`config.mk`:
```
export PLATFORM = ihp-sg13g2
export DESIGN_NAME = uart_rx_framed
export DESIGN_NICKNAME = d
export VERILOG_FILES = /design/src/rtl/uart_rx_framed.sv
export SDC_FILE = /design/constraint.sdc
export NUM_CORES = 1
export LEC_CHECK = 0
export BUFFER_PORTS_ARGS = -buffer_cell sg13g2_buf_1
export CAP_MARGIN = 15
export CORE_MARGIN = 18
export CORE_UTILIZATION = 55
export CTS_CLUSTER_SIZE = 4
export DETAILED_ROUTE_END_ITERATION = 6
export PLACE_DENSITY_LB_ADDON = 0.25
export SLEW_MARGIN = 20
export SYNTH_ARGS = -nofsm -noshare
export SYNTH_HDL_FRONTEND = slang
export SYNTH_SLANG_ARGS = --single-unit
```
`constraint.sdc`:
```
create_clock -name clock -period 1.35 [get_ports clock]
set_input_delay 0.27 -clock clock [delete_from_list [all_inputs] [get_ports clock]]
set_output_delay 0.27 -clock clock [all_outputs]
set_load 0.005 [all_outputs]
```
`src/rtl/uart_rx_framed.sv`:
```
// UART receiver with configurable data width, parity and stop bits.
// Each bit is a 3-sample majority vote; words go out through a registered valid/ready port.
module uart_rx_framed #(
  parameter int CLK_SPEED = 5_000_000,
  parameter int BAUD_RATE = 9600,
  parameter int DATA_BITS = 8,
  parameter int PARITY    = 0,
  parameter int STOP_BITS = 1
) (
  input  logic                 clock,
  input  logic                 reset_n,
  input  logic                 rx,
  output logic [DATA_BITS-1:0] data_out,
  output logic                 data_valid,
  input  logic                 data_ready,
  output logic                 parity_err,
  output logic                 frame_err,
  output logic                 overrun,
  output logic                 busy
);

  localparam int BAUD_TICK = CLK_SPEED / BAUD_RATE;
  localparam int MID       = BAUD_TICK / 2;
  localparam int CNT_W     = $clog2(BAUD_TICK);

  localparam logic [CNT_W-1:0] CNT_LAST = CNT_W'(BAUD_TICK - 1);
  localparam logic [CNT_W-1:0] CNT_S0   = CNT_W'(MID - 1);
  localparam logic [CNT_W-1:0] CNT_S1   = CNT_W'(MID);
  localparam logic [CNT_W-1:0] CNT_DEC  = CNT_W'(MID + 1);
  localparam logic [3:0]       LAST_DATA = 4'(DATA_BITS - 1);
  localparam logic [3:0]       LAST_STOP = 4'(STOP_BITS - 1);

  localparam logic [2:0] IDLE      = 3'd0;
  localparam logic [2:0] START     = 3'd1;
  localparam logic [2:0] DATA      = 3'd2;
  localparam logic [2:0] PAR       = 3'd3;
  localparam logic [2:0] STOP      = 3'd4;
  localparam logic [2:0] WAIT_HIGH = 3'd5;

  logic                 sync_meta;
  logic                 rxs;
  logic [2:0]           state;
  logic [CNT_W-1:0]     cnt;
  logic [3:0]           bit_idx;
  logic                 s0;
  logic                 s1;
  logic [DATA_BITS-1:0] shift;
  logic                 perr;
  logic                 ferr;

  logic tick_end;
  logic decide;
  logic bit_val;
  logic par_exp;
  logic frame_done;
  logic ferr_final;

  always_comb begin
    tick_end   = (cnt == CNT_LAST);
    decide     = (cnt == CNT_DEC);
    // Third sample is the live synchronised value at the decision count.
    bit_val    = (s0 & s1) | (s0 & rxs) | (s1 & rxs);
    par_exp    = (^shift) ^ (PARITY == 1);
    frame_done = (state == STOP) && decide && (bit_idx == LAST_STOP);
    ferr_final = ferr | ~bit_val;
  end

  assign busy = (state != IDLE);

  always_ff @(posedge clock or negedge reset_n) begin
    if (!reset_n) begin
      sync_meta  <= 1'b1;
      rxs        <= 1'b1;
      state      <= IDLE;
      cnt        <= '0;
      bit_idx    <= '0;
      s0         <= 1'b1;
      s1         <= 1'b1;
      shift      <= '0;
      perr       <= 1'b0;
      ferr       <= 1'b0;
      data_out   <= '0;
      data_valid <= 1'b0;
      parity_err <= 1'b0;
      frame_err  <= 1'b0;
      overrun    <= 1'b0;
    end else begin
      sync_meta <= rx;
      rxs       <= sync_meta;

      if (state == IDLE || tick_end) cnt <= '0;
      else                           cnt <= cnt + 1'b1;

      if (cnt == CNT_S0) s0 <= rxs;
      if (cnt == CNT_S1) s1 <= rxs;

      case (state)
        IDLE: begin
          if (!rxs) begin
            state   <= START;
            bit_idx <= '0;
            perr    <= 1'b0;
            ferr    <= 1'b0;
          end
        end
        START: begin
          if (decide && bit_val) begin
            state <= IDLE;
          end else if (tick_end) begin
            state   <= DATA;
            bit_idx <= '0;
          end
        end
        DATA: begin
          if (decide) shift <= {bit_val, shift[DATA_BITS-1:1]};
          if (tick_end) begin
            if (bit_idx == LAST_DATA) begin
              state   <= (PARITY != 0) ? PAR : STOP;
              bit_idx <= '0;
            end else begin
              bit_idx <= bit_idx + 1'b1;
            end
          end
        end
        PAR: begin
          if (decide) perr <= (bit_val != par_exp);
          if (tick_end) begin
            state   <= STOP;
            bit_idx <= '0;
          end
        end
        STOP: begin
          if (decide) begin
            ferr <= ferr_final;
            // The frame ends at the last stop decision so a following start bit can resync early.
            if (bit_idx == LAST_STOP) state <= bit_val ? IDLE : WAIT_HIGH;
          end
          if (tick_end) bit_idx <= bit_idx + 1'b1;
        end
        WAIT_HIGH: begin
          if (rxs) state <= IDLE;
        end
        default: state <= IDLE;
      endcase

      if (frame_done) begin
        if (!data_valid || data_ready) begin
          data_out   <= shift;
          parity_err <= perr;
          frame_err  <= ferr_final;
          overrun    <= 1'b0;
          data_valid <= 1'b1;
        end else begin
          overrun <= 1'b1;
        end
      end else if (data_valid && data_ready) begin
        data_valid <= 1'b0;
        parity_err <= 1'b0;
        frame_err  <= 1'b0;
        overrun    <= 1'b0;
      end
    end
  end

endmodule

```
# [After elaboration in Yosys (flattened, before gate mapping)]
# Index checks and enable logic that the tools add are counted.
[word_totals] wordCells=102 reg_bits=43 out_inout_bits=13 inputBits=4
[classes] n_reduce_logical=22 eq_ne=23 n_addsub=2 mux=33 n_bitwise=7
[ops] op="equality test 10 x 9 -> 1 bit (second input constant)" n=3
[ops] op="2-to-1 mux 3 bit" n=10
[ops] op="2-to-1 mux 4 bit" n=6
[ops] op="case mux 4 bit (5 select lines)" n=1
[ops] op="inequality test 2 bit (second input constant)" n=9
[ops] op="case mux 3 bit (6 select lines)" n=1
[ops] op="2-to-1 mux 1 bit" n=12
[ops] op="adder 10 x 1 -> 10 bit (second input constant)" n=1
[ops] op="equality test 10 bit (second input constant)" n=1
[ops] op="2-to-1 mux 10 bit" n=1
[ops] op="AND reduction 8 bit" n=1
[ops] op="parity 8 bit" n=1
[ops] op="equality test 3 x 2 -> 1 bit (second input constant)" n=2
[ops] op="equality test 3 bit (second input constant)" n=2
[ops] op="AND reduction 2 bit" n=3
[ops] op="AND reduction 3 bit" n=2
[ops] op="nonzero test 2 bit" n=3
[ops] op="AND reduction 5 bit" n=1
[ops] op="nonzero test 5 bit" n=1
[ops] op="adder 4 x 1 -> 4 bit (second input constant)" n=1
[ops] op="equality test 4 x 3 -> 1 bit (second input constant)" n=1
[ops] op="logical AND 1 bit" n=4
[ops] op="zero test 4 bit" n=1
[ops] op="inequality test 2 x 1 -> 1 bit (second input constant)" n=2
[ops] op="11 further kinds" n=17

# [Logic depth before layout (Yosys ltp)]
# Gate-level depths: netlist of run 1.
[logic_depth] ltp_word=7 depth_mapped=7 ltp_nobuf=5

# [Least setup slack after synthesis of run 1]
# No wires, ideal clock.
[synth_timing] path_kind="register to register" start="reg cnt[5]" end="reg data_out[2]" required_ns=1.228 setup_time_ns=0.122 arrival_time_ns=1.102 n_path_buf=1 period_less_slack_ns=1.224 path_stages_with_launch=7 slack_ns=0.126 path_cell_list="dfrbpq_1 nor4_2 and2_1 nand4_1 buf_4 nor2_2 mux2_1"
[synth_via] elab_chain_len=4
[synth_rtl] item="from (decl)" line="43" text="logic [CNT_W-1:0] cnt;"
[synth_rtl] item="from (signal assigned)" line="92" text="else cnt <= cnt + 1'b1;"
[synth_rtl] item="equality test 10 x 9 -> 1 bit" line="60" text="decide = (cnt == CNT_DEC);"
[synth_rtl] item="logical AND 1 bit (2 in a row)" line="64" text="frame_done = (state == STOP) && decide && (bit_idx == LAST_STOP);"
[synth_rtl] item="AND reduction 2 bit (no source line)"
[synth_rtl] item="to (signal assigned)" line="148" text="data_out <= shift;"
[synth_rtl] item="to (decl)" line="13" text="output logic [DATA_BITS-1:0] data_out,"
# Every way passes these cells.
# A chain may end at the register's enable or synchronous reset.

# [Worst setup path after layout of run 1]
[layout_timing] start="reg state[0]" end="reg parity_err"
[layout_via] elab_chain_len=5 elab_cells_between_ends=7 cone_classes="eq/ne (2); mux (1); reduce/logical (4)"
[layout_rtl] item="from (decl)" line="42" text="logic [2:0] state;"
[layout_rtl] item="from (signal assigned)" line="118" text="state <= (PARITY != 0) ? PAR : STOP;"
[layout_rtl] item="from (signal assigned)" line="136" text="if (bit_idx == LAST_STOP) state <= bit_val ? IDLE : WAIT_HIGH;"
[layout_rtl] item="equality test 3 bit (*)" line="64"
[layout_rtl] item="logical AND 1 bit (*) (2 in a row)" line="64"
[layout_rtl] item="inequality test 2 x 1 -> 1 bit (no source line) / nonzero test 2 bit (equally long branches)"
[layout_rtl] item="AND reduction 2 bit (no source line)"
[layout_rtl] item="to (signal assigned)" line="149" text="parity_err <= perr;"
[layout_rtl] item="to (decl)" line="16" text="output logic parity_err,"
# Every way passes the cells marked *; elsewhere a longest branch is shown, timed or not.

==> results.cfg, run 1 <==
[cells_and_area]
final_nets = 263
stdcell_area_mm2 = 0.00433
final_cell_mix = 43 x dfrbpq_1, 34 x buf_1, 21 x mux2_1, 18 x inv_1, 18 x nor2_1
area_growth_syn_to_layout_pct = 9.75
mostFrequentLayoutCell = dfrbpq_1
drive_above_1_share = 0.0687
antennaDiodeCount = 0

[global_route]
grt_overflow = 0
grt_pass1_wl_um = 9400
track_usage = 0.0575
grt_pass1_vias = 1655
grt_max_degree = 9
antenna_found_initial = 0

[timing]
finalCritPeriodShare = 0.933
setup_slack_ns = 0.0901
worst_pin_slew_ns = 0.401
slew_headroom = 0.840
fanout_violations = 0
min_period_ns = 1.26
finalSetupViolCount = 0
clock_skew_ns = 0.00340
max_freq_mhz = 794
fin_setup_tns_ns = 0
drv_slew = 0
hold_viol = 0

[clocking]
tritoncts = built
cts.htree.levels = 3
clock_path_buffers = 2
clock_sinks = 43
cts.repair.resized = 0
clk_latency_ns = 0.22
clkTransAtPathRegs_ns = 0.04
numCtsBuffers = 9
clockRootBuffer = buf_4

[floorplanning]
io_pins = 17
initial_core_util = 0.565
coreArea_mm2 = 0.00699
die_area_mm2 = 0.0146
n_tap_cell = 0
die_h_um = 121
rows = 22
die-width_um = 121

[synthesis]
synth_area_mm2 = 0.00394
yosys_warnings = 1
synth-seq-cells = 43
syn_nets = 220
yosysSeqAreaShare = 0.534
synth_cells = 216
synth_area_per_cell_um2 = 18.3
synth_cell_types = 29

[power]
power_density_mw_per_mm2 = 609
pwr-share-clk = 0.198
power.switching_uw = 452
pwr-share-seq = 0.713
finalPower_uw = 2640
p_int_uw = 2180
ir_worst_vdd_uv = 10800
p_comb_frac = 0.089
p_sw_frac = 0.171
leakage_uw = 0.187

[setup_path]
worstPathRequired_ns = 1.46
crit_path_start_kind = flip-flop
cp_top_family = simple AND/OR/NAND/NOR gates
cp_cell_sequence = nor2_1, and2_1, nand4_1, buf_2, buf_1, mux2_1, a21o_1
slowest_delay_ns = 0.21
cp.arrival_ns = 1.37
crit_path_end_kind = flip-flop
critPathKind = flip-flop to flip-flop
cp.buffers_inverters = 2
crit_path_max_fanout = 7
crit_path_top_delay_cell = dfrbpq_1

[route]
firstDrtPassIters = 4
wl_um = 5420
vias = 1544
vias_per_cell = 5.89
drc = 0
wl_per_cell_um = 20.7
detail-route-antenna-nets = 0
drt-initial-drc-count = 59

[place]
gp_congestion = 0.455
placed_area_mm2 = 0.00415
portBuffers = 16
dpl.hpwl_um = 4270
dp_slack_ns = 0.0830

[run_status]
status = complete, no violations

[run]
cap_violations = 0

[min_path]
hold_path.class = input pin to flip-flop
## synthesized netlist by cell type
cell type	n	area [um^2]
nand2b_1	8	72.6
nor3_1	5	45.4
nand2_2	1	10.9
a22oi_1	3	32.5
nor2_2	1	10.9
or3_1	1	12.7
and4_1	1	14.5
a221oi_1	1	14.5
inv_1	13	70.8
xnor2_1	14	203
and3_1	1	12.7
o21ai_1	12	109
nand4_1	8	87.1
xor2_1	3	43.5
nand2_1	17	123
nand3_1	8	72.6
a21oi_1	7	63.5
a21o_1	5	63.5
mux2_1	21	381
and2_1	7	63.5
or2_1	1	9.07
nor2_1	18	131
nor2b_1	6	54.4
or4_1	1	14.5
buf_4	2	29.0
nor4_2	2	43.5
nand3b_1	1	12.7
dfrbpq_1	43	2110
buf_1	5	36.3
## metal layers
layer	up-vias	global-route usage	wire (um)
Metal1	858	-	-
Metal2	672	0.135	2850
Metal3	14	0.0984	2480
Metal4	0	0	84
Metal5	-	0	0
## power by group through the flow
stage | Sequential, uW | Combinational (uW) | Clock (uW)
after floorplan | 1880 | 168 | 0
after global placement | 1900 | 230 | 0
after detailed placement | 1900 | 234 | 0
after CTS | 1880 | 235 | 542
after global routing | 1890 | 265 | 590
final | 1880 | 234 | 522
## repair_timing
action	4_1_cts	5_1_grt
setup endpoints to repair	0	13
setup buffers	0	3
hold buffers	0	0
## flip-flops by register name, summed over array words and instances (netlist names), 3 cells and up
register and count:
state 3, bit_idx 4, data_out 8, shift 8, cnt 10
## layout make-up
class	count	area (um^2)
clock buffer	9	131
clock inverter	5	27.2
fill	357	2660
inverter	13	70.8
multi-input combinational	153	1700
sequential	43	2110
timing repair buffer	39	292
## kinds of logic (layout without fill, tap and decap cells)
| group | count (synthesis) | after routing | synth area share |
|---|---|---|---|
| AOI/OAI and AO/OA | 28 | 28 | 0.0717 |
| xor gates and xnor gates | 17 | 17 | 0.0626 |
| buffers and inverters | 20 | 66 | 0.0345 |
| DFF | 43 | 43 | 0.534 |
| muxes | 21 | 21 | 0.0966 |
| and+or+nand+nor | 87 | 87 | 0.201 |
## metrics by stage
step,hold slack [ns],util,cells
2_1_floorplan,0.184,-,216
3_3_place_gp,0.185,0.594,245
3_5_place_dp,0.184,0.594,245
4_1_cts,0.141,0.616,259
5_1_grt,0.139,0.620,262
6_report,0.153,0.620,262
## path summary, 6_finish.rpt
path	from	endpoint	slack [ns]	cells past startpoint
hold reg to reg	sync_meta$_DFF_PN1_	rxs$_DFF_PN1_	0.20	0
setup / recovery	state[0]$_DFFE_PN0P_	parity_err$_DFFE_PN0P_	0.09	7
max in group asynchronous	reset_n	bit_idx[1]$_DFFE_PN0P_	0.65	3
min in group asynchronous	reset_n	shift[2]$_DFFE_PN0P_	0.44	2
hold / removal	rx	sync_meta$_DFF_PN1_	0.15	2
setup reg to reg	state[0]$_DFFE_PN0P_	parity_err$_DFFE_PN0P_	0.09	7
No activity file was read; power rests on OpenSTA's default activity.
==> run 2: changes to the inputs <==
--- a/config.mk
+++ b/config.mk
@@ -9,9 +9,10 @@
 export CAP_MARGIN = 15
 export CORE_MARGIN = 18
 export CORE_UTILIZATION = 55
+export CTS_BUF_LIST = sg13g2_buf_4 sg13g2_buf_8 sg13g2_buf_16
 export CTS_CLUSTER_SIZE = 4
 export DETAILED_ROUTE_END_ITERATION = 6
-export PLACE_DENSITY_LB_ADDON = 0.25
+export PLACE_DENSITY_LB_ADDON = 0.12
 export SLEW_MARGIN = 20
 export SYNTH_ARGS = -nofsm -noshare
 export SYNTH_HDL_FRONTEND = slang
==> run 2 against run 1 <==
Final cell count fell by 1.9%. First-iteration DRC count up 68%. Non-clock buffer count shrank 5. Sequential power is essentially flat. Die area unchanged. Via count increased by 3.5%. Clock power up 2%. Total power grew 0.57%. Combinational power up 2%. Routed wire length increased by 8.2%. Worst hold slack lost 0.0051 ns. Critical path type unchanged. Highest routed layer unchanged.
==> results.cfg, run 2 (synthesis results as in run 1) <==
[global_route]
grt_pass1_vias = 1652
antenna_found_initial = 0
grt_pass1_wl_um = 9910
grt_max_degree = 9
grt_overflow = 0
track_usage = 0.0620

[setup_path]
crit_path_max_fanout = 7
worstPathRequired_ns = 1.46
cp.arrival_ns = 1.35
critPathKind = flip-flop to flip-flop
crit_path_end_kind = flip-flop
crit_path_start_kind = flip-flop

[floorplanning]
die_area_mm2 = 0.0146
die_h_um = 121
initial_core_util = 0.565
n_tap_cell = 0
die-width_um = 121
io_pins = 17
coreArea_mm2 = 0.00699
rows = 22

[place]
placed_area_mm2 = 0.00413
gp_congestion = 0.452
portBuffers = 16
dpl.hpwl_um = 4550
place_inst = 242

[power]
power.switching_uw = 466
finalPower_uw = 2650
p_comb_frac = 0.090
p_int_uw = 2180
leakage_uw = 0.188
p_sw_frac = 0.176
pwr-share-clk = 0.202
power_density_mw_per_mm2 = 615
pwr-share-seq = 0.709
ir_worst_vdd_uv = 5400

[clocking]
tritoncts = built
clkTransAtPathRegs_ns = 0.04
clk_latency_ns = 0.23
clock_sinks = 43
clock_path_buffers = 2
clockRootBuffer = buf_4
postCtsHoldBufs = 0
cts.htree.levels = 3
numCtsBuffers = 9

[min_path]
hold_path.class = input pin to flip-flop

[timing]
slew_headroom = 0.833
worst_pin_slew_ns = 0.420
drv_slew = 0
fanout_violations = 0
clock_skew_ns = 0.00446
min_period_ns = 1.24
rsz0062_at_grt = false
finalCritPeriodShare = 0.920
hold_viol = 0
fin_setup_tns_ns = 0
max_freq_mhz = 806
worst_hold_slack_ns = 0.148
finalSetupViolCount = 0

[cells_and_area]
final_cell_mix = 43 x dfrbpq_1, 29 x buf_1, 21 x mux2_1, 18 x inv_1, 18 x nor2_1
regArea_mm2 = 0.00211
largest_reg_flops = 10
fillers = 350
drive_above_1_share = 0.0739
final_nets = 258
regMostFlops = cnt
reg_top3 = cnt x10, data_out x8, shift x8
antennaDiodeCount = 0
fin_cells = 257
stdcell_area_mm2 = 0.00431
mostFrequentLayoutCell = dfrbpq_1
multiInputGateArea_mm2 = 0.00171
area_growth_syn_to_layout_pct = 9.20

[route]
wl_per_cell_um = 22.8
firstDrtPassIters = 4
vias = 1598
wl_um = 5870
vias_per_cell = 6.22
drt-initial-drc-count = 99
drc = 0
detail-route-antenna-nets = 0

[run_status]
status = complete, no violations

[run]
cap_violations = 0
## run 2: changes by cell type in the layout (fill, tap and decap cells not counted), sizes merged
cell,change
buf,-5
## run 2: path summary, 6_finish.rpt
check	slack (ns)	to	cells past startpoint	startpoint
min in group asynchronous	0.35	data_out[2]$_DFFE_PN0P_	1	reset_n
hold reg to reg	0.20	rxs$_DFF_PN1_	0	sync_meta$_DFF_PN1_
hold / removal	0.15	sync_meta$_DFF_PN1_	2	rx
setup reg to reg	0.11	parity_err$_DFFE_PN0P_	6	cnt[5]$_DFF_PN0_
max in group asynchronous	0.69	overrun$_DFFE_PN0P_	3	reset_n
setup / recovery	0.11	parity_err$_DFFE_PN0P_	6	cnt[5]$_DFF_PN0_
## run 2: routing by layer
| metal | wire, um | track usage |
|---|---|---|
| Metal3 | 2480 | 0.0897 |
| Metal5 | 0 | 0 |
| Metal2 | 3090 | 0.165 |
| Metal4 | 285 | 0.00264 |
## run 2: power by group through the flow
stage	registers [uW]	clock network (uW)	logic, uW
2_1_floorplan	1880	0	168
3_3_place_gp	1890	0	224
3_5_place_dp	1900	0	230
4_1_cts	1880	556	232
5_1_grt	1880	610	264
6_report	1880	534	238
## run 2: layout make-up
class	count	share of cell area
multi-input combinational	153	0.396
timing repair buffer	34	0.0619
clock buffer	9	0.0303
clock inverter	5	0.00632
inverter	13	0.0164
sequential	43	0.489
## run 2: timing repair
action	CTS	global route
setup buffers	0	1
gates resized for setup	0	3
setup endpoints to repair	0	12
## run 2: stage by stage
stage | util | setup slack [ns]
floorplan | - | 0.126
global placement | 0.591 | 0.127
finish | 0.617 | 0.109
detailed placement | 0.591 | 0.0805
global route | 0.617 | 0.0179
CTS | 0.614 | 0.0706
## run 2: worst max-delay path, stage by stage, from the launching register on
cell	delay, ns
dfrbpq_1	0.22
nor4_2	0.18
and2_1	0.15
nand4_1	0.17
buf_2	0.17
mux2_1	0.13
a21o_1	0.11
==> run 3: changes to the inputs <==
--- a/config.mk
+++ b/config.mk
@@ -8,11 +8,11 @@
 export BUFFER_PORTS_ARGS = -buffer_cell sg13g2_buf_1
 export CAP_MARGIN = 15
 export CORE_MARGIN = 18
-export CORE_UTILIZATION = 55
+export CORE_UTILIZATION = 53
 export CTS_BUF_LIST = sg13g2_buf_4 sg13g2_buf_8 sg13g2_buf_16
 export CTS_CLUSTER_SIZE = 4
 export DETAILED_ROUTE_END_ITERATION = 6
-export PLACE_DENSITY_LB_ADDON = 0.12
+export PLACE_DENSITY = 0.77
 export SLEW_MARGIN = 20
 export SYNTH_ARGS = -nofsm -noshare
 export SYNTH_HDL_FRONTEND = slang
==> constraint.sdc (replaced) <==
create_clock -name clock -period 1 [get_ports clock]
set_input_delay 0.2 -clock clock [delete_from_list [all_inputs] [get_ports clock]]
set_output_delay 0.2 -clock clock [all_outputs]
set_load 0.005 [all_outputs]
==> run 3 against run 2 <==
Clock-buffer cell count is the same. Highest routed layer unchanged. The flow now finishes with violations (setup timing). Critical path type unchanged. Clock power grew 37%. Critical endpoint unchanged. Sequential share of layout area shrank 7.0 points.
==> results.cfg, run 3 (synthesis results as in run 1) <==
[cells_and_area]
final_cell_mix = 64 x buf_1, 38 x dfrbpq_1, 21 x mux2_1, 20 x inv_1, 18 x buf_2
area_growth_syn_to_layout_pct = 27.9
mostFrequentLayoutCell = buf_1
largest_reg_flops = 10
antennaDiodeCount = 0
reg_top3 = cnt x10, data_out x8, shift x8
final_nets = 320
fin_util = 0.706
regMostFlops = cnt
drive_above_1_share = 0.212

[timing]
fanout_violations = 0
setup_slack_ns = -0.147
slew_headroom = 0.913
clock_skew_ns = 0.00663
finalSetupViolCount = 35
finalCritPeriodShare = 1.15
drv_slew = 0
worst_pin_slew_ns = 0.219
rsz0062_at_grt = true
min_period_ns = 1.15
hold_viol = 0
max_freq_mhz = 872

[setup_path]
cp.arrival_ns = 1.25
worstPathRequired_ns = 1.11
crit_path_end_kind = flip-flop
crit_start = cnt[1]$_DFF_PN0_
crit_path_top_delay_cell = dfrbpq_2
crit_path_max_fanout = 5
rr_startpoint = cnt[1]$_DFF_PN0_
reg2regPathDepth = 6
slowest_delay_ns = 0.20
cp_cell_sequence = nand2b_1, nor2_1, nand4_1, buf_2, mux2_1, a21o_1
timing.rr.end = parity_err$_DFFE_PN0P_
critPathKind = flip-flop to flip-flop
r2r_slack_ns = -0.15
crit_path_start_kind = flip-flop

[global_route]
grt_pass1_wl_um = 10700
track_usage = 0.0659
grt_max_degree = 9
antenna_found_initial = 0
grt_pass1_vias = 1836
grt_overflow = 0

[floorplanning]
rows = 22
die-width_um = 122
initial_core_util = 0.552
die_h_um = 122
die_area_mm2 = 0.0150
io_pins = 17
coreArea_mm2 = 0.00715
n_tap_cell = 0

[clocking]
clock_path_buffers = 2
numCtsBuffers = 9
postCtsHoldBufs = 0
cts.htree.levels = 3
clock_sinks = 43
clkTransAtPathRegs_ns = 0.04
clockRootBuffer = buf_4
clk_latency_ns = 0.23
tritoncts = built

[route]
drt-initial-drc-count = 61
wl_um = 6690
vias_per_cell = 5.58
wl_per_cell_um = 20.8
firstDrtPassIters = 4
vias = 1790
drc = 0
detail-route-antenna-nets = 0

[place]
dp_slack_ns = -0.147
portBuffers = 16
dpl.hpwl_um = 5140
gp_congestion = 0.469

[power]
ir_worst_vdd_uv = 6600
power_density_mw_per_mm2 = 777
leakage_uw = 0.160

[min_path]
hp-start = rx
hold_path.class = input pin to flip-flop
whs_path_depth = 2
min_to = sync_meta$_DFF_PN1_

[run_status]
status = finished, violations left
violations = setup timing

[run]
cap_violations = 0
run 3: per-stage QoR:
step	setup TNS (ns)	std cells	cell area, um^2	power [uW]	hold slack, ns
global route	-5.66	321	5040	4050	0.0496
floorplan	-2.39	216	3960	2780	0.184
detailed placement	-3.08	298	4640	3040	0.185
global placement	-2.57	298	4640	3020	0.185
CTS	-2.80	320	4920	3810	0.0640
finish	-3.11	321	5040	3920	0.0741
run 3: layer usage:
layer,wire (um),track usage,vias to the layer above
Metal5,0,0,-
Metal4,212,0.000960,0
Metal3,2650,0.0941,35
Metal2,3830,0.179,772
Metal1,-,-,983
run 3: how the worst max path moves through the flow:
stage,to,cells after the start
final,parity_err$_DFFE_PN0P_,6
after global placement,parity_err$_DFFE_PN0P_,6
after detailed placement,parity_err$_DFFE_PN0P_,6
after CTS,parity_err$_DFFE_PN0P_,6
after global routing,parity_err$_DFFE_PN0P_,6
after floorplan,data_out[2]$_DFFE_PN0P_,6
run 3: cell type report:
| cell class | count | area [um^2] |
|---|---|---|
| Clock buffer | 9 | 131 |
| Clock inverter | 7 | 38.1 |
| Fill cell | 342 | 2100 |
| Inverter | 13 | 70.8 |
| Multi-Input combinational cell | 153 | 1780 |
| Sequential cell | 43 | 2120 |
| Timing Repair Buffer | 96 | 913 |
run 3: timing repair:
action	CTS	global route
pin swaps	14	16
setup buffers	7	2
setup endpoints to repair	37	38
resized for setup	17	25
run 3: power by group:
group	total [uW]	switching [uW]	internal, uW
Sequential	2520	43.4	2470
Combinational	668	307	360
Clock	734	383	352
Total	3920	733	3180
run 3: worst max-delay path: cells and delay by family (launching register included):
family | cells | cell delay, ns
buf+inv | 1 | 0.15
flops | 1 | 0.20
compound gates | 1 | 0.10
simple gates | 3 | 0.44
mux | 1 | 0.14
